===== config.mk =====
export PLATFORM = asap7
export DESIGN_NAME = seq_detect_param
export DESIGN_NICKNAME = d
export VERILOG_FILES = /design/src/rtl/seq_detect_pkg.sv /design/src/rtl/seq_hist_reg.sv /design/src/rtl/seq_detect_param.sv
export SDC_FILE = /design/constraint.sdc
export NUM_CORES = 1
export LEC_CHECK = 0
export ABC_AREA = 1
export BUFFER_PORTS_ARGS = -buffer_cell BUFx2_ASAP7_75t_R
export CORE_MARGIN = 1.2
export CORE_UTILIZATION = 59
export CORNER = WC
export CTS_BUF_LIST = BUFx4_ASAP7_75t_R BUFx8_ASAP7_75t_R
export DETAILED_ROUTE_END_ITERATION = 7
export GPL_TIMING_DRIVEN = 0
export HOLD_SLACK_MARGIN = 8.0
export MAX_ROUTING_LAYER = M5
export PLACE_DENSITY = 0.91
export SLEW_MARGIN = 10
export SYNTH_ARGS = -nofsm -noshare
export SYNTH_HDL_FRONTEND = slang
export SYNTH_SLANG_ARGS = --single-unit

===== constraint.sdc =====
# times in ps, capacitances in fF
create_clock -name clk -period 510 [get_ports clk]
set_clock_uncertainty 20 [all_clocks]
set_input_delay 51 -clock clk [delete_from_list [all_inputs] [get_ports clk]]
set_output_delay 51 -clock clk [all_outputs]
set_load 5 [all_outputs]

===== src/rtl/seq_detect_pkg.sv =====
// Shared constants and helpers for the parametrised serial pattern detector.
package seq_detect_pkg;

    localparam logic OVL_ON  = 1'b1;
    localparam logic OVL_OFF = 1'b0;

    // Saturating increment for any counter up to 64 bits wide.
    function automatic logic [63:0] sat_inc(input logic [63:0] val, input int unsigned width);
        logic [63:0] max_v;
        max_v = (width >= 64) ? {64{1'b1}} : ((64'd1 << width) - 64'd1);
        return (val == max_v) ? val : val + 64'd1;
    endfunction

endpackage


===== src/rtl/seq_hist_reg.sv =====
// Serial history shift register with a saturating count of bits received since the last clear.
module seq_hist_reg
    import seq_detect_pkg::*;
#(
    parameter int PAT_W = 4
) (
    input  logic             clk,
    input  logic             rst,
    input  logic             shift_en_i,
    input  logic             bit_i,
    input  logic             clr_i,
    output logic [PAT_W-1:0] hist_o,
    output logic             full_o
);

    localparam int FW = $clog2(PAT_W + 1);

    logic [PAT_W-1:0] hist_q, hist_d;
    logic [FW-1:0]    fill_q, fill_d;

    // Clear wins over shift so a non-overlap hit restarts the window cleanly.
    always_comb begin
        hist_d = hist_q;
        fill_d = fill_q;
        if (clr_i) begin
            hist_d = '0;
            fill_d = '0;
        end else if (shift_en_i) begin
            hist_d = {hist_q[PAT_W-2:0], bit_i};
            if (fill_q < FW'(PAT_W)) begin
                fill_d = fill_q + FW'(1);
            end
        end
    end

    always_ff @(posedge clk) begin
        if (rst) begin
            hist_q <= '0;
            fill_q <= '0;
        end else begin
            hist_q <= hist_d;
            fill_q <= fill_d;
        end
    end

    assign hist_o = hist_q;
    // High when the next shifted-in bit completes a window of real received bits.
    assign full_o = (fill_q >= FW'(PAT_W - 1));

endmodule


===== src/rtl/seq_detect_param.sv =====
// Parametrised serial bit-pattern detector with runtime pattern/mode, registered match
// pulse and saturating match counter.
module seq_detect_param
    import seq_detect_pkg::*;
#(
    parameter int               PAT_W   = 4,
    parameter int               CNT_W   = 8,
    parameter logic [PAT_W-1:0] RST_PAT = PAT_W'(4'b1010)
) (
    input  logic             clk,
    input  logic             rst,
    input  logic             in_valid,
    input  logic             in_bit,
    input  logic             cfg_load,
    input  logic [PAT_W-1:0] cfg_pattern,
    input  logic             cfg_overlap,
    input  logic             cnt_clr,
    output logic             match,
    output logic [CNT_W-1:0] match_cnt,
    output logic             cnt_sat
);

    // Stream qualifier: in_bit is consumed on an edge only when in_valid=1 and
    // cfg_load=0; there is no back-pressure, every qualified bit is taken.

    logic [PAT_W-1:0] pattern_q, pattern_d;
    logic             overlap_q, overlap_d;
    logic             match_q, match_d;
    logic [CNT_W-1:0] match_cnt_q, match_cnt_d;
    logic             cnt_sat_q, cnt_sat_d;

    logic [PAT_W-1:0] hist;
    logic             hist_full;
    logic [PAT_W-1:0] next_hist;
    logic             take_bit;
    logic             hit;
    logic             hist_clr;
    logic             unused_hist_msb;

    assign take_bit        = in_valid && !cfg_load;
    assign next_hist       = {hist[PAT_W-2:0], in_bit};
    assign hit             = take_bit && hist_full && (next_hist == pattern_q);
    assign hist_clr        = cfg_load || (hit && (overlap_q == OVL_OFF));
    assign unused_hist_msb = hist[PAT_W-1];

    seq_hist_reg #(
        .PAT_W (PAT_W)
    ) u_hist (
        .clk        (clk),
        .rst        (rst),
        .shift_en_i (take_bit),
        .bit_i      (in_bit),
        .clr_i      (hist_clr),
        .hist_o     (hist),
        .full_o     (hist_full)
    );

    always_comb begin
        pattern_d   = pattern_q;
        overlap_d   = overlap_q;
        match_d     = hit;
        match_cnt_d = match_cnt_q;
        if (cfg_load) begin
            pattern_d = cfg_pattern;
            overlap_d = cfg_overlap;
        end
        // A coincident clear beats the increment; the match pulse is unaffected.
        if (cnt_clr) begin
            match_cnt_d = '0;
        end else if (hit) begin
            match_cnt_d = CNT_W'(sat_inc(64'(match_cnt_q), CNT_W));
        end
        cnt_sat_d = (match_cnt_d == {CNT_W{1'b1}});
    end

    always_ff @(posedge clk) begin
        if (rst) begin
            pattern_q   <= RST_PAT;
            overlap_q   <= OVL_ON;
            match_q     <= 1'b0;
            match_cnt_q <= '0;
            cnt_sat_q   <= 1'b0;
        end else begin
            pattern_q   <= pattern_d;
            overlap_q   <= overlap_d;
            match_q     <= match_d;
            match_cnt_q <= match_cnt_d;
            cnt_sat_q   <= cnt_sat_d;
        end
    end

    assign match     = match_q;
    assign match_cnt = match_cnt_q;
    assign cnt_sat   = cnt_sat_q;

endmodule


===== asap7_excerpts/config.mk =====
# Some lines of asap7/config.mk
# A value set with ?= is a default, which the design's own settings replace.
export DONT_USE_CELLS          = *x1p*_ASAP7* *xp*_ASAP7*
export DONT_USE_CELLS          += SDF* ICG*
export IO_PLACER_H             ?= M4
export IO_PLACER_V             ?= M5
export MIN_ROUTING_LAYER       ?= M2
export MIN_CLK_ROUTING_LAYER   ?= M4
export MAX_ROUTING_LAYER       ?= M7

===== asap7_excerpts/tech.lef =====
# Some lines of asap7/lef/asap7_tech_1x_201209.lef
LAYER M1
  TYPE ROUTING ;
  DIRECTION VERTICAL ;
  PITCH 0.036 ;
  WIDTH 0.018 ;
END M1
LAYER M2
  TYPE ROUTING ;
  DIRECTION HORIZONTAL ;
  WIDTH 0.018 ;
  PITCH 0.045 0.036 ;
END M2
LAYER M3
  TYPE ROUTING ;
  DIRECTION VERTICAL ;
  PITCH 0.036 ;
  WIDTH 0.018 ;
END M3
LAYER M4
  TYPE ROUTING ;
  DIRECTION HORIZONTAL ;
  PITCH 0.048 ;
  WIDTH 0.024 ;
END M4
LAYER M5
  TYPE ROUTING ;
  DIRECTION VERTICAL ;
  PITCH 0.048 ;
  WIDTH 0.024 ;
END M5
LAYER M6
  TYPE ROUTING ;
  DIRECTION HORIZONTAL ;
  PITCH 0.064 ;
  WIDTH 0.032 ;
END M6
LAYER M7
  TYPE ROUTING ;
  DIRECTION VERTICAL ;
  PITCH 0.064 ;
  WIDTH 0.032 ;
  TYPE ROUTING ;
  DIRECTION VERTICAL ;
END M7
# Some lines of asap7/lef/asap7sc7p5t_28_R_1x_220121a.lef
SITE asap7sc7p5t
  CLASS CORE ;
  SIZE 0.054 BY 0.270 ;
END asap7sc7p5t

===== asap7_excerpts/setRC.tcl =====
# Some lines of asap7/setRC.tcl
# kohm/um and fF/um, for estimates until the routed wires are extracted.
set_layer_rc -layer M2 -resistance 4.62311E-02 -capacitance 1.84542E-01
set_layer_rc -layer M3 -resistance 3.63251E-02 -capacitance 1.53955E-01
set_layer_rc -layer M4 -resistance 2.03083E-02 -capacitance 1.89434E-01
set_layer_rc -layer M5 -resistance 1.93005E-02 -capacitance 1.71593E-01
set_layer_rc -layer M6 -resistance 1.18619E-02 -capacitance 1.76146E-01
set_layer_rc -layer M7 -resistance 1.25311E-02 -capacitance 1.47030E-01
set_wire_rc -signal -resistance 3.23151E-02 -capacitance 1.73323E-01
set_wire_rc -clock -resistance 5.13971E-02 -capacitance 1.44549E-01

===== asap7_excerpts/cells.lib =====
/* Excerpt of the cell library that the flow read, with its values unchanged. Cells: for some kinds
   of gate, the type with the most total area after synthesis (run 1). Some cells of the worst setup
   path after layout (run 1) are included. Delay tables are given for some arcs of that path. The
   other tables are samples, cut to their first index points. Units and nominal conditions, the same
   in each file, are given once. Everything else is left out. */
/* asap7/lib/NLDM/asap7sc7p5t_OA_RVT_SS_nldm_211120.lib.gz */
library (asap7sc7p5t_OA_RVT_SS_nldm_211120) {
  delay_model : table_lookup;
  capacitive_load_unit (1,ff);
  leakage_power_unit : "1pW";
  time_unit : "1ps";
  voltage_unit : "1V";
  nom_temperature : 100;
  nom_voltage : 0.63;
  operating_conditions (PVT_0P63V_100C) {
    process : 1;
    temperature : 100;
    voltage : 0.63;
  }
  lu_table_template (delay_template_7x7_x1) {
    variable_1 : input_net_transition;
    variable_2 : total_output_net_capacitance;
  }
  cell (OAI21x1_ASAP7_75t_R) {
    area : 0.11664;
    pin (Y) {
      direction : output;
      function : "(!A1 * !A2) + (!B)";
      timing () {
        related_pin : "A1";
        timing_sense : negative_unate;
        timing_type : combinational;
        cell_rise (delay_template_7x7_x1) {
          index_1 ("5, 10, 20, 40, 80, 160, 320");
          index_2 ("0.72, 1.44, 2.88, 5.76, 11.52, 23.04, 46.08");
          values ( \
            "15.1121, 19.7883, 28.9971, 47.2945, 83.7666, 156.639, 302.286", \
            "16.5229, 21.1769, 30.4519, 48.7132, 85.1922, 158.079, 303.734", \
            "19.5484, 24.2141, 33.5061, 51.8059, 88.3018, 161.168, 306.681", \
            "24.8917, 30.4295, 39.6214, 58.0573, 94.6198, 167.424, 312.977", \
            "31.8561, 39.0261, 51.4414, 71.398, 107.616, 180.421, 324.972", \
            "40.9658, 50.5657, 66.8712, 93.0214, 134.208, 206.731, 351.596", \
            "53.2179, 65.57, 86.8311, 121.583, 175.307, 259.489, 403.246" \
          );
        }
      }
    }
    pin (A1) {
      direction : input;
      capacitance : 1.02824;
      rise_capacitance : 1.02824;
      fall_capacitance : 1.01848;
    }
    pin (A2) {
      direction : input;
      capacitance : 0.874367;
      rise_capacitance : 0.874367;
      fall_capacitance : 0.872499;
    }
    pin (B) {
      direction : input;
      capacitance : 1.16756;
      rise_capacitance : 1.16664;
      fall_capacitance : 1.16756;
    }
  }
}
/* asap7/lib/NLDM/asap7sc7p5t_SEQ_RVT_SS_nldm_220123.lib */
library (asap7sc7p5t_SEQ_RVT_SS_nldm_220123) {
  power_lut_template (passive_power_template_7x1) {
    variable_1 : input_transition_time;
  }
  cell (DFFHQNx1_ASAP7_75t_R) {
    area : 0.2916;
    leakage_power () {
      value : 3148.24;
    }
    pin (QN) {
      direction : output;
      function : "IQN";
    }
    pin (CLK) {
      direction : input;
      capacitance : 0.446638;
      rise_capacitance : 0.446567;
      fall_capacitance : 0.446638;
      internal_power () {
        when : "(!D * !QN)";
        fall_power (passive_power_template_7x1) {
          index_1 ("5, 10");
          values ( \
            "0.451302, 0.449199" \
          );
        }
      }
    }
    pin (D) {
      direction : input;
      capacitance : 0.524726;
      rise_capacitance : 0.524726;
      fall_capacitance : 0.518657;
    }
    ff (IQN,IQNN) {
      clocked_on : "CLK";
      next_state : "!D";
    }
  }
}
/* asap7/lib/NLDM/asap7sc7p5t_SIMPLE_RVT_SS_nldm_211120.lib.gz */
library (asap7sc7p5t_SIMPLE_RVT_SS_nldm_211120) {
  lu_table_template (delay_template_7x7_x1) {
    variable_1 : input_net_transition;
    variable_2 : total_output_net_capacitance;
  }
  power_lut_template (power_template_7x7_x1) {
    variable_1 : input_transition_time;
    variable_2 : total_output_net_capacitance;
  }
  cell (NAND2x1_ASAP7_75t_R) {
    area : 0.08748;
    leakage_power () {
      value : 1019.9;
    }
    pin (Y) {
      direction : output;
      function : "(!A) + (!B)";
      internal_power () {
        related_pin : "B";
        rise_power (power_template_7x7_x1) {
          index_1 ("5, 10, 20");
          index_2 ("0.72, 1.44");
          values ( \
            "0.154834, 0.159677", \
            "0.148475, 0.154539", \
            "0.143537, 0.146808" \
          );
        }
      }
    }
    pin (A) {
      direction : input;
      capacitance : 0.924899;
      rise_capacitance : 0.924899;
      fall_capacitance : 0.89242;
    }
    pin (B) {
      direction : input;
      capacitance : 0.924444;
      rise_capacitance : 0.924352;
      fall_capacitance : 0.924444;
    }
  }
  cell (NOR2x1_ASAP7_75t_R) {
    area : 0.08748;
    leakage_power () {
      value : 1352.53;
    }
    pin (Y) {
      direction : output;
      function : "(!A * !B)";
    }
    pin (A) {
      direction : input;
      capacitance : 0.940205;
      rise_capacitance : 0.913092;
      fall_capacitance : 0.940205;
    }
    pin (B) {
      direction : input;
      capacitance : 0.955654;
      rise_capacitance : 0.955654;
      fall_capacitance : 0.953931;
    }
  }
  cell (NOR3x1_ASAP7_75t_R) {
    area : 0.16038;
    pin (Y) {
      direction : output;
      function : "(!A * !B * !C)";
      timing () {
        related_pin : "A";
        timing_sense : negative_unate;
        timing_type : combinational;
        cell_fall (delay_template_7x7_x1) {
          index_1 ("5, 10, 20, 40, 80, 160, 320");
          index_2 ("0.72, 1.44, 2.88, 5.76, 11.52, 23.04, 46.08");
          values ( \
            "11.8932, 15.681, 22.9268, 36.9451, 64.862, 120.565, 231.913", \
            "13.5544, 17.3533, 24.6636, 38.7408, 66.7137, 122.455, 233.82", \
            "17.1433, 20.8704, 28.2266, 42.3825, 70.5038, 126.186, 237.48", \
            "22.7347, 27.818, 35.7612, 49.8393, 77.8686, 133.591, 244.988", \
            "30.8002, 37.7588, 48.6215, 65.2838, 92.9879, 148.951, 259.926", \
            "42.8086, 52.0027, 67.1343, 89.6422, 124.139, 180.322, 291.006", \
            "61.0119, 73.5899, 94.0364, 125.207, 172.522, 242.159, 353.179" \
          );
        }
      }
    }
    pin (A) {
      direction : input;
      capacitance : 1.23665;
      rise_capacitance : 1.23665;
      fall_capacitance : 1.23195;
    }
    pin (B) {
      direction : input;
      capacitance : 1.19875;
      rise_capacitance : 1.16281;
      fall_capacitance : 1.19875;
    }
    pin (C) {
      direction : input;
      capacitance : 1.15363;
      rise_capacitance : 1.11065;
      fall_capacitance : 1.15363;
    }
  }
}

# Cells and area after synthesis (run 1), for the excerpt's cell types
# synth_cell_usage
cell_type	n	area_um2
DFFHQNx1	21	6.124
NAND2x1	19	1.662
NOR2x1	17	1.487
OAI21x1	12	1.400
NOR3x1	5	0.802
other types (18)	82	7.888
all cells	156	19.362

# Worst setup path after layout (run 1), arc by arc
# Loads are pin plus wire capacitance. Wire resistance can move a delay away from a plain table lookup.
# layout_launch
path_kind	register to register
launch_clock_arrival_ps	74.9
# layout_path_arcs
cell_type	arc	edge_in_out	wire_delay_in_ps	input_transition_ps	output_load_fF	arc_delay_ps
DFFHQNx1	CLK->QN	rise->rise	0.0	34.3	3.68	105.0
NOR2x2	A->Y	rise->fall	0.5	71.1	5.01	43.0
NAND2x1	A->Y	fall->rise	1.3	46.7	3.05	45.5
NOR2x1	B->Y	rise->fall	0.3	58.5	3.39	42.4
INVx2	A->Y	fall->rise	0.1	47.5	4.65	34.2
NAND2x1	B->Y	rise->fall	0.3	44.9	1.16	21.4
OAI21x1	A1->Y	fall->rise	0.1	23.5	2.45	31.7
NOR3x1	C->Y	rise->fall	0.2	54.9	0.94	34.1
NAND2x1	A->Y	fall->rise	0.1	32.2	2.02	33.4
NOR3x1	A->Y	rise->fall	0.5	42.0	0.59	22.2
# layout_path_end
arrival_time_ps	491.3
required_ps	562.9
setup_slack_ps	71.5

==> impl_results.md, run 1 <==
- # DRC: 0
- Post-layout util: 0.744
- TritonCTS Buffers: 3
- Initial Util: 0.632
- Leak pwr: between 200 and 300 nW
- Cell variety after synth: 23
- Worst-skew pair later-pin latency: ~76 ps
- Max-cap violations: 0
- Syn_nets: 167
- Final GP Congestion: 0.493
- Share of cells above drive strength 1: 0.349
- Outcome: finished, final reports clean
- Worst path bufs/invs: 1
- Worst slew pin tran: 109 ps
- P&R area growth vs syn: 17.7%
- CTS resizes: 0
- Worst path max stage delay: around 110 ps
- Post-Syn Area: just under 20 um2
- Cell family with most CP delay: simple AND/OR/NAND/NOR gates
- Crit-path most repeated cell: NAND2x1
- Setup Buffers After CTS: 0
- Initial DRT Pass Iterations: 2
- Flops & latches, synth: 21
- Yosys warnings: 1
- Data required, critical path: between 500 and 600 ps
- Sequential area share after synthesis: 0.316
- Rows: 20
- Final period util: 0.860
- Clk slew on worst S/H paths: approximately 37 ps
- Pin count of the biggest net entering global routing: 13
- All-Layer GR Usage: 0.0852
- Antenna-violating nets left: 0
- Die width: about 8.1 um
- Vias per cell: 5.63
- Worst-path cell chain: NOR2x2 > NAND2x1 > NOR2x1 > INVx2 > NAND2x1 > OAI21x1 > NOR3x1 > NAND2x1 > NOR3x1
- Critical path launch point type: flop
- Layout Nets: 198
- Pwr per Cell Area: about 3100 nW/um2
- Die Footprint: 66.1 um2
- Critical path capture point type: flop
- Final Hold Vio Count: 0
- Critical-path top delay cell: DFFHQNx1
- Pins over their slew limit: 0
- Antenna cells: 0
- CP max FO: 5
- DPL Wire Length: 258 um
- Total number of vias: approximately 1.3k
- Clock period minus worst slack: around 440 ps
- RSZ-0062 raised after global routing: no
- Max VDD drop: ~2.6 mV
- Final TNS setup: 0 ps
- CTS Root Buffer Type: BUFx4
- Total power: ~71 uW
- Hold/Removal Path Class: primary input to flop
- IO Count: 21
- Starting DRT DRC Count: 8
- PortBufs: 18
- Vias in the first global route: between 1k and 1.5k
- Core ar.: just over 30 um2
- Relative slew slack: 0.660
- Arrival time at the worst endpoint: a little under 500 ps
- Avg WL per Cell: ~1.4 um
- Crit path kind: flop to flop
- First-pass GRT wire length: roughly 560 um
- Syn Inst Count: 156
- Fmax: between 2000 and 2500 MHz
- Die height: 8.13 um
- CTS tree: done
- GRT overflow: 0
- Syn avg cell area: roughly 0.12 um2
- Final-report setup violation count: 0
- Post-Route WL: between 300 and 400 um
- Sinks on Clock Net: 21
- CTS H-tree depth: 1
- Max clock buf depth: 2
## routing by layer
metal  track usage  vias to the layer above  wire length, um
M6               -                        0                0
M2           0.130                      654              121
M4          0.0178                       12               24
M1               -                      544                -
M7               -                        -                0
M5          0.0271                        0               13
M3           0.141                       63              162
## flip-flops by register name, indices dropped and copies added (netlist names)
| name | cells |
|---|---|
| overlap_q | 1 |
| u_hist.fill_q | 3 |
| match_cnt | 8 |
| u_hist.hist_o | 3 |
| match | 1 |
| cnt_sat | 1 |
| pattern_q | 4 |
## final timing paths
kind,from,to,slack [ps],cells past startpoint
setup / recovery,match_cnt[0]$_SDFF_PP0_,cnt_sat$_SDFF_PP0_,72,9
hold / removal,cnt_clr,match_cnt[3]$_SDFF_PP0_,7,3
setup reg to reg,match_cnt[0]$_SDFF_PP0_,cnt_sat$_SDFF_PP0_,72,9
hold reg to reg,pattern_q[1]$_SDFFE_PP1P_,pattern_q[1]$_SDFFE_PP1P_,69,1
## synth_stat cells, drive strengths merged
cell type	count	area [um2]
AND2	9	0.787
OAI21	12	1.40
AOI21	12	1.40
NAND3	3	0.612
XNOR2	4	0.642
AO21	6	0.525
BUF	4	0.481
XOR2	4	0.642
OA211	3	0.350
DFFHQN	21	6.12
INV	27	1.24
NOR2	21	2.07
NOR3	5	0.802
AND3	4	0.379
NAND2	20	1.81
OA21	1	0.102
## metrics by stage
stage	cell area [um2]	worst slack [ps]	instances	hold WS [ps]
after global routing	22.8	53.4	226	9.22
after CTS	22.8	73.6	226	8.20
after detailed placement	21.8	78.3	214	50.0
after floorplan	19.4	108	156	42.6
after global placement	21.8	82.6	214	49.5
final	22.8	71.5	226	7.45
## cells by family (layout without fill, tap and decap cells)
kind of cell | after synthesis | in the layout | synth area share
buffers and inverters | 31 | 61 | 0.0889
AO/OA/AOI/OAI | 34 | 34 | 0.195
flip-flops | 21 | 21 | 0.316
XOR/XNOR | 8 | 8 | 0.0663
AND/OR/NAND/NOR | 62 | 62 | 0.334
## cell type report
cell class	instances	area [um2]
multi-input combinational	104	11.5
fill	162	7.83
sequential	21	6.12
timing repair buffer	26	1.90
inverter	27	1.24
tap	40	1.17
buffer	4	0.481
clock buffer	3	0.306
clock inverter	1	0.0583
## worst register-to-register path: stages (launching register included)
cell	delay (ps)
DFFHQNx1	105
NOR2x2	44
NAND2x1	47
NOR2x1	43
INVx2	34
NAND2x1	22
OAI21x1	32
NOR3x1	34
NAND2x1	33
NOR3x1	23
## where the power goes
group,leakage [nW],switching [mW],internal (mW)
Sequential,55.8,0.000826,0.0390
Clock,5.66,0.0121,0.00875
Combinational,211,0.00489,0.00505
Total,272,0.0178,0.0528
## cells in the final DEF, fill, tap and decap left out
cell type  synthesis  layout
NAND2x1           19      19
DFFHQNx1          21      21
BUFx12f            1       1
AND2x2             9       9
NAND3x2            1       1
NOR2x1            17      17
XOR2x2             4       4
AND3x2             2       2
OA21x2             1       1
INVx2              1       2
NOR3x1             5       5
INVx4              1       1
INVx1             25      25
NAND3x1            2       2
AND3x1             2       2
AO21x1             6       6
XNOR2x2            4       4
OAI21x1           12      12
NOR2x2             4       4
AOI21x1           12      12
OA211x2            3       3
BUFx4              0       3
NAND2x2            1       1
BUFx2              3      29
## repair_timing
action / CTS / global route
hold endpoints to repair: 6 / 0
endpoints found under the setup margin: 0 / 0
hold buffers: 8 / 0
Note: power is estimated with default switching activity, not from simulation.
==> inputs of run 2 (changes only) <==
--- a/config.mk
+++ b/config.mk
@@ -7,8 +7,10 @@
 export LEC_CHECK = 0
 export ABC_AREA = 1
 export BUFFER_PORTS_ARGS = -buffer_cell BUFx2_ASAP7_75t_R
+export CELL_PAD_IN_SITES_DETAIL_PLACEMENT = 0
+export CELL_PAD_IN_SITES_GLOBAL_PLACEMENT = 1
 export CORE_MARGIN = 1.2
-export CORE_UTILIZATION = 59
+export CORE_UTILIZATION = 46
 export CORNER = WC
 export CTS_BUF_LIST = BUFx4_ASAP7_75t_R BUFx8_ASAP7_75t_R
 export DETAILED_ROUTE_END_ITERATION = 7
==> run 2 against run 1 <==
Against the previous run:
- die area is 20% higher
- sequential cell count stayed put
- sequential power hardly changed
- sequential share of layout area is 0.37 points lower
- worst setup slack better by 2.2 ps
- count of clock-buffer cells in the layout stayed put
- maximum frequency is 0.50% higher
- non-clock buffer count is 2 higher
- critical endpoint unchanged
- worst hold slack better by 3.6 ps
- first-iteration DRC count is 140% higher
- via count is 3.1% lower
==> impl_results.md, run 2 (same netlist as run 1, synthesis figures left out) <==
- DPL Wire Length: 261 um (+1.0%)
- Clock Power Share: 0.297 (+0.003)
- Final TNS setup: 0 ps (unchanged)
- Rows: 23 (+15%)
- Die width: 8.89 um (+9.3%)
- Max VDD drop: 1.21 mV (-53%)
- Final Hold Vio Count: 0 (unchanged)
- Initial Util: 0.485 (-0.147)
- R2R Path Start: match_cnt[0]$_SDFF_PP0_
- CTS tree: done
- Hold/Removal Path Class: primary input to flop
- Fmax: 2290 MHz (+0.50%)
- Sinks on Clock Net: 21 (unchanged)
- Pin count of the biggest net entering global routing: 13 (unchanged)
- CTS Root Buffer Type: BUFx4
- Highest Signal Layer: M5
- Initial DRT Pass Iterations: 2 (unchanged)
- Die Footprint: 79.0 um2 (+20%)
- Pwr per Cell Area: 3080 nW/um2 (-0.98%)
- Hold Crit Endpoint: pattern_q[3]$_SDFFE_PP1P_
- Vias per cell: 5.27 (-6.5%)
- Relative slew slack: 0.670 (+0.00947)
- IO Count: 21 (unchanged)
- GRT overflow: 0 (unchanged)
- Flop pwr share: 0.560 (-0.003)
- Critical path capture point type: flop
- Antenna cells: 0 (unchanged)
- Switching share of total power: 0.253 (+0.00212)
- Fill cell count: 230 (+42%)
- PortBufs: 18 (unchanged)
- CTS H-tree depth: 1 (unchanged)
- Setup Buffers After CTS: 0 (unchanged)
- M3 WL: 161 um (-0.62%)
- Max clock buf depth: 2 (unchanged)
- Reg2reg setup slack: 74 ps (+2 ps)
- Outcome: finished, final reports clean
- Clock period minus worst slack: 436 ps (-2.17 ps)
- CP max FO: 5 (unchanged)
- Total power: 71.1 uW (+0.42%)
- Total number of vias: 1,233 (-3.1%)
- WL M4: 19 um (-21%)
- Cts hold-fix bufs: 10 (+2)
- Max-cap violations: 0 (unchanged)
- Final-report setup violation count: 0 (unchanged)
- RSZ-0062 raised after global routing: no
- Worst-skew pair later-pin latency: 76 ps (about the same)
- Starting DRT DRC Count: 19 (+11)
- Arrival time at the worst endpoint: 490 ps (about the same)
- Layout Nets: 200 (+1.0%)
- Share of cells above drive strength 1: 0.356 (+0.00692)
- Avg WL per Cell: 1.35 um (-4.9%)
- Pins over their slew limit: 0 (unchanged)
- Routed M2 length: 125 um (+3.3%)
- All-Layer GR Usage: 0.0702 (-0.0150)
- Sw power: 18.0 uW (+1.3%)
- TritonCTS Buffers: 3 (unchanged)
- Clk slew on worst S/H paths: 37 ps (about the same)
- Worst hold stages: 4 (+1)
- Worst slew pin tran: 106 ps (-3.03 ps)
- Die height: 8.89 um (+9.3%)
- Final period util: 0.856 (-0.00425)
- Crit path kind: flop to flop
- Vias in the first global route: 1,289 (-1.5%)
- # DRC: 0 (unchanged)
- First-pass GRT wire length: 545 um (-3.4%)
- P_int: 52.8 uW (+0.13%)
- Commonest non-fill, non-tap cell in the layout: BUFx2
- Number of flip-flops in the largest register: 8 (unchanged)
- Logic gate share of total power: 0.143 (about the same)
- Hold Path Origin: cfg_pattern[3]
- Reg-to-reg endpoint: cnt_sat$_SDFF_PP0_
- Most frequent cells in the layout: 31 x BUFx2, 25 x INVx1, 21 x DFFHQNx1, 19 x NAND2x1, 17 x NOR2x1
- Antenna-violating nets left: 0 (unchanged)
- Final GP Congestion: 0.506 (+2.8%)
- Core ar.: 39.9 um2 (+30%)
- Leak pwr: 275 nW (+1.2%)
- Worst r2r path cells: 9 (unchanged)
- Post-Route WL: 316 um (-1.6%)
- Data required, critical path: 564 ps (about the same)
- CP startpoint: match_cnt[0]$_SDFF_PP0_
- CTS resizes: 0 (unchanged)
- P&R area growth vs syn: 19.4%
- Critical path launch point type: flop
## run 2: cell types whose count changed in the layout (fill, tap and decap cells not counted)
cell / previous run / this run
BUFx2: 29 / 31
## run 2: critical path, stage by stage, from the launching register on
cell and delay, ps:
DFFHQNx1 105, NOR2x2 42, NAND2x1 44, NOR2x1 43, INVx2 35, NAND2x1 22
OAI21x1 33, NOR3x1 35, NAND2x1 32, NOR3x1 21
## run 2: how the worst max path moves through the flow
stage / end / slack [ps] / cells after the start
after detailed placement: cnt_sat$_SDFF_PP0_ / 78 / 9
after CTS: cnt_sat$_SDFF_PP0_ / 74 / 9
after floorplan: cnt_sat$_SDFF_PP0_ / 108 / 9
after global placement: cnt_sat$_SDFF_PP0_ / 83 / 9
after global routing: cnt_sat$_SDFF_PP0_ / 54 / 9
final: cnt_sat$_SDFF_PP0_ / 74 / 9
## run 2: final cells by class
cell class / count / area (um2) / area share
sequential: 21 / 6.12 / 0.265
buffer: 4 / 0.481 / 0.0208
tap: 46 / 1.34 / 0.0580
clock inverter: 1 / 0.0583 / 0.00252
inverter: 27 / 1.24 / 0.0536
multi-input combinational: 104 / 11.5 / 0.498
timing repair buffer: 28 / 2.04 / 0.0883
clock buffer: 3 / 0.306 / 0.0132
## run 2: power by group through the flow
stage / clock network (mW) / logic, mW / registers, mW
floorplan: 0 / 0.00749 / 0.0413
global placement: 0 / 0.00904 / 0.0413
detailed placement: 0 / 0.00915 / 0.0414
CTS: 0.0214 / 0.0102 / 0.0398
global route: 0.0225 / 0.0107 / 0.0398
finish: 0.0211 / 0.0102 / 0.0398
## run 2: through the flow
stage	hold WS, ps	instances	utilization	setup WS [ps]	area [um2]
3_5_place_dp	50.0	220	0.552	78.4	22.0
6_report	11.1	234	0.579	73.7	23.1
3_3_place_gp	49.5	220	0.552	82.9	22.0
2_1_floorplan	42.6	156	-	108	19.4
4_1_cts	9.65	234	0.579	74.0	23.1
5_1_grt	10.1	234	0.579	53.9	23.1
## run 2: routing by layer
| layer | track usage | vias to the layer above |
|---|---|---|
| M1 | - | 548 |
| M2 | 0.110 | 634 |
| M3 | 0.115 | 39 |
| M4 | 0.0168 | 12 |
| M5 | 0.0175 | 0 |
| M6 | - | 0 |
| M7 | - | - |
==> inputs of run 3 (changes only) <==
--- a/config.mk
+++ b/config.mk
@@ -10,14 +10,14 @@
 export CELL_PAD_IN_SITES_DETAIL_PLACEMENT = 0
 export CELL_PAD_IN_SITES_GLOBAL_PLACEMENT = 1
 export CORE_MARGIN = 1.2
-export CORE_UTILIZATION = 46
+export CORE_UTILIZATION = 45
 export CORNER = WC
-export CTS_BUF_LIST = BUFx4_ASAP7_75t_R BUFx8_ASAP7_75t_R
+export CTS_BUF_LIST = BUFx16f_ASAP7_75t_R
 export DETAILED_ROUTE_END_ITERATION = 7
 export GPL_TIMING_DRIVEN = 0
 export HOLD_SLACK_MARGIN = 8.0
 export MAX_ROUTING_LAYER = M5
-export PLACE_DENSITY = 0.91
+export PLACE_DENSITY = 0.89
 export SLEW_MARGIN = 10
 export SYNTH_ARGS = -nofsm -noshare
 export SYNTH_HDL_FRONTEND = slang
==> constraint.sdc (replaced) <==
# times in ps, capacitances in fF
create_clock -name clk -period 510 [get_ports clk]
set_clock_uncertainty 20 [all_clocks]
set_input_delay 102 -clock clk [delete_from_list [all_inputs] [get_ports clk]]
set_output_delay 102 -clock clk [all_outputs]
set_load 5 [all_outputs]
==> run 3 against run 2 <==
Against the previous run:
- die area is 1.6% higher
- largest cell class unchanged
- power is 35% higher
- core utilization is 0.70 points lower
- largest power group is now clock
==> impl_results.md, run 3 (same netlist as run 1, synthesis figures left out) <==
- Hold Path Origin: cfg_load
- Data required, critical path: 533 ps (-30 ps)
- Worst-skew pair later-pin latency: 51 ps (-26 ps)
- Leak pwr: 280 nW (+1.7%)
- Flop pwr share: 0.421 (-0.139)
- Max-cap violations: 0 (unchanged)
- RSZ-0062 raised after global routing: no
- Arrival time at the worst endpoint: 463 ps (-28 ps)
- Most frequent cells in the layout: 26 x INVx1, 21 x BUFx2, 21 x DFFHQNx1, 19 x NAND2x1, 17 x NOR2x1
- Logic gate share of total power: 0.096 (-0.047)
- WL M4: 13 um (-32%)
- IO Count: 21 (unchanged)
- Worst r2r path cells: 9 (unchanged)
- Number of flip-flops in the largest register: 8 (unchanged)
- Total number of vias: 1,226 (-0.57%)
- CP max FO: 5 (unchanged)
- Die Footprint: 80.3 um2 (+1.6%)
- Sw power: 19.6 uW (+9.0%)
- Hold Crit Endpoint: pattern_q[1]$_SDFFE_PP1P_
- Avg WL per Cell: 1.42 um (+4.8%)
- Crit-path most repeated cell: NAND2x1
- Worst slew pin tran: 106 ps (+0.654 ps)
- Max clock buf depth: 2 (unchanged)
- Vias in the first global route: 1,286 (-0.23%)
- Share of cells above drive strength 1: 0.315 (-0.0418)
- Initial DRT Pass Iterations: 2 (unchanged)
- Clock Power Share: 0.483 (+0.186)
- TritonCTS Buffers: 3 (unchanged)
- Worst path bufs/invs: 1 (unchanged)
- Routed M2 length: 132 um (+5.6%)
- Antenna cells: 0 (unchanged)
- Vias per cell: 5.47 (+3.9%)
- Total power: 96.0 uW (+35%)
- Final Hold Vio Count: 0 (unchanged)
- Clk slew on worst S/H paths: 15 ps (-22 ps)
- Post-Route WL: 317 um (+0.32%)
- Final TNS setup: 0 ps (unchanged)
- Final GP Congestion: 0.517 (+2.1%)
- Crit path kind: flop to flop
- Post-layout util: 0.572 (-0.00700)
- PortBufs: 18 (unchanged)
- Worst path max stage delay: 97 ps (-8 ps)
- Reg2reg setup slack: 71 ps (-3 ps)
- Clock period minus worst slack: 439 ps (+2.84 ps)
- Worst-case hold slack: 45.7 ps (+34.6 ps)
- CTS resizes: 0 (unchanged)
- Critical path launch point type: flop
- Cts hold-fix bufs: 0 (-10)
- GRT overflow: 0 (unchanged)
- Max VDD drop: 1.89 mV (+56%)
- Outcome: finished, final reports clean
- Hold/Removal Path Class: primary input to flop
- Fill cell count: 223 (-3.0%)
- Non-filler cells, final: 224 (-4.3%)
- Die width: 8.96 um (+0.81%)
- Pins over their slew limit: 0 (unchanged)
- CP startpoint: match_cnt[0]$_SDFF_PP0_
- Dpl cells: 220 (unchanged)
- R2R Path Start: match_cnt[0]$_SDFF_PP0_
- Final-report setup violation count: 0 (unchanged)
- Final period util: 0.861 (+0.00556)
- Cell family with most CP delay: simple AND/OR/NAND/NOR gates
- Reg-to-reg endpoint: cnt_sat$_SDFF_PP0_
- M3 WL: 160 um (-0.62%)
- # DRC: 0 (unchanged)
- Commonest non-fill, non-tap cell in the layout: INVx1
- CTS H-tree depth: 1 (unchanged)
- Critical path capture point type: flop
- Rows: 23 (unchanged)
- Core ar.: 40.2 um2 (+0.84%)
- P&R area growth vs syn: 18.9%
- CTS Root Buffer Type: BUFx16f
- Worst hold stages: 2 (-2)
- P_int: 76.1 uW (+44%)
- Initial Util: 0.481 (-0.00405)
- Pwr per Cell Area: 4170 nW/um2 (+36%)
- DPL Wire Length: 261 um (about the same)
- Layout Nets: 190 (-5.0%)
- First-pass GRT wire length: 546 um (+0.18%)
- Relative slew slack: 0.668 (-0.00204)
- Setup Buffers After CTS: 0 (unchanged)
- Antenna-violating nets left: 0 (unchanged)
- Critical-path top delay cell: DFFHQNx1
- Sinks on Clock Net: 21 (unchanged)
- Switching share of total power: 0.205 (-0.0488)
- Starting DRT DRC Count: 10 (-9)
- Die height: 8.96 um (+0.81%)
- CTS tree: done
- Fmax: 2280 MHz (-0.65%)
- Pin count of the biggest net entering global routing: 12 (-1)
- Worst-path cell chain: NOR2x2 > NAND2x1 > NOR2x1 > INVx2 > NAND2x1 > OAI21x1 > NOR3x1 > NAND2x1 > NOR3x1
- All-Layer GR Usage: 0.0702 (about the same)
## run 3: changes by cell type in the layout (fill, tap and decap cells not counted), sizes merged
cell | before | now
BUF | 35 | 25
## run 3: metrics by stage
step           setup slack, ps  instance area, um2
2_1_floorplan             86.2                19.4
3_3_place_gp              34.2                22.0
3_5_place_dp              30.6                22.0
4_1_cts                   69.6                23.0
5_1_grt                   47.0                23.0
6_report                  70.9                23.0
## run 3: worst reg2reg max path, delay by kind of cell, from the launching register on
family	cells	stage delay, ps
AOI/OAI and AO/OA	1	32
buffers and inverters	1	36
DFF	1	97
and+or+nand+nor	7	248
## run 3: worst max path at each step
stage | endpoint | slack (ps) | depth (start not counted)
after floorplan | u_hist.fill_q[0]$_SDFFE_PP0P_ | 86 | 7
after global placement | u_hist.fill_q[0]$_SDFFE_PP0P_ | 34 | 8
after detailed placement | u_hist.fill_q[1]$_SDFFE_PP0P_ | 31 | 8
after CTS | cnt_sat$_SDFF_PP0_ | 70 | 9
after global routing | cnt_sat$_SDFF_PP0_ | 47 | 9
final | cnt_sat$_SDFF_PP0_ | 71 | 9
## run 3: power groups by stage
stage          registers [mW]  clock network [mW]  logic (mW)
5_1_grt                0.0405              0.0479     0.00964
3_3_place_gp           0.0413                   0     0.00903
4_1_cts                0.0405              0.0467     0.00924
3_5_place_dp           0.0414                   0     0.00920
6_report               0.0404              0.0464     0.00917
2_1_floorplan          0.0413                   0     0.00749
## run 3: area by class of cell
| cell class | instances | area (um2) | area share |
|---|---|---|---|
| plain buffers | 4 | 0.481 | 0.0209 |
| multi-input cells | 104 | 11.5 | 0.500 |
| well taps | 46 | 1.34 | 0.0583 |
| clock inverters | 1 | 0.0437 | 0.00190 |
| repair buffers | 18 | 1.31 | 0.0570 |
| flip-flops and latches | 21 | 6.12 | 0.266 |
| clock buffers | 3 | 0.962 | 0.0418 |
| inverters | 27 | 1.24 | 0.0538 |
## run 3: routing by layer
metal / GRT usage / vias up / part of all wire
M4: 0.0115 / 13 / 0.041
M6: - / 0 / 0
M3: 0.114 / 39 / 0.50
M5: 0.0174 / 0 / 0.035
M7: - / - / 0
M1: - / 528 / -
M2: 0.117 / 646 / 0.42
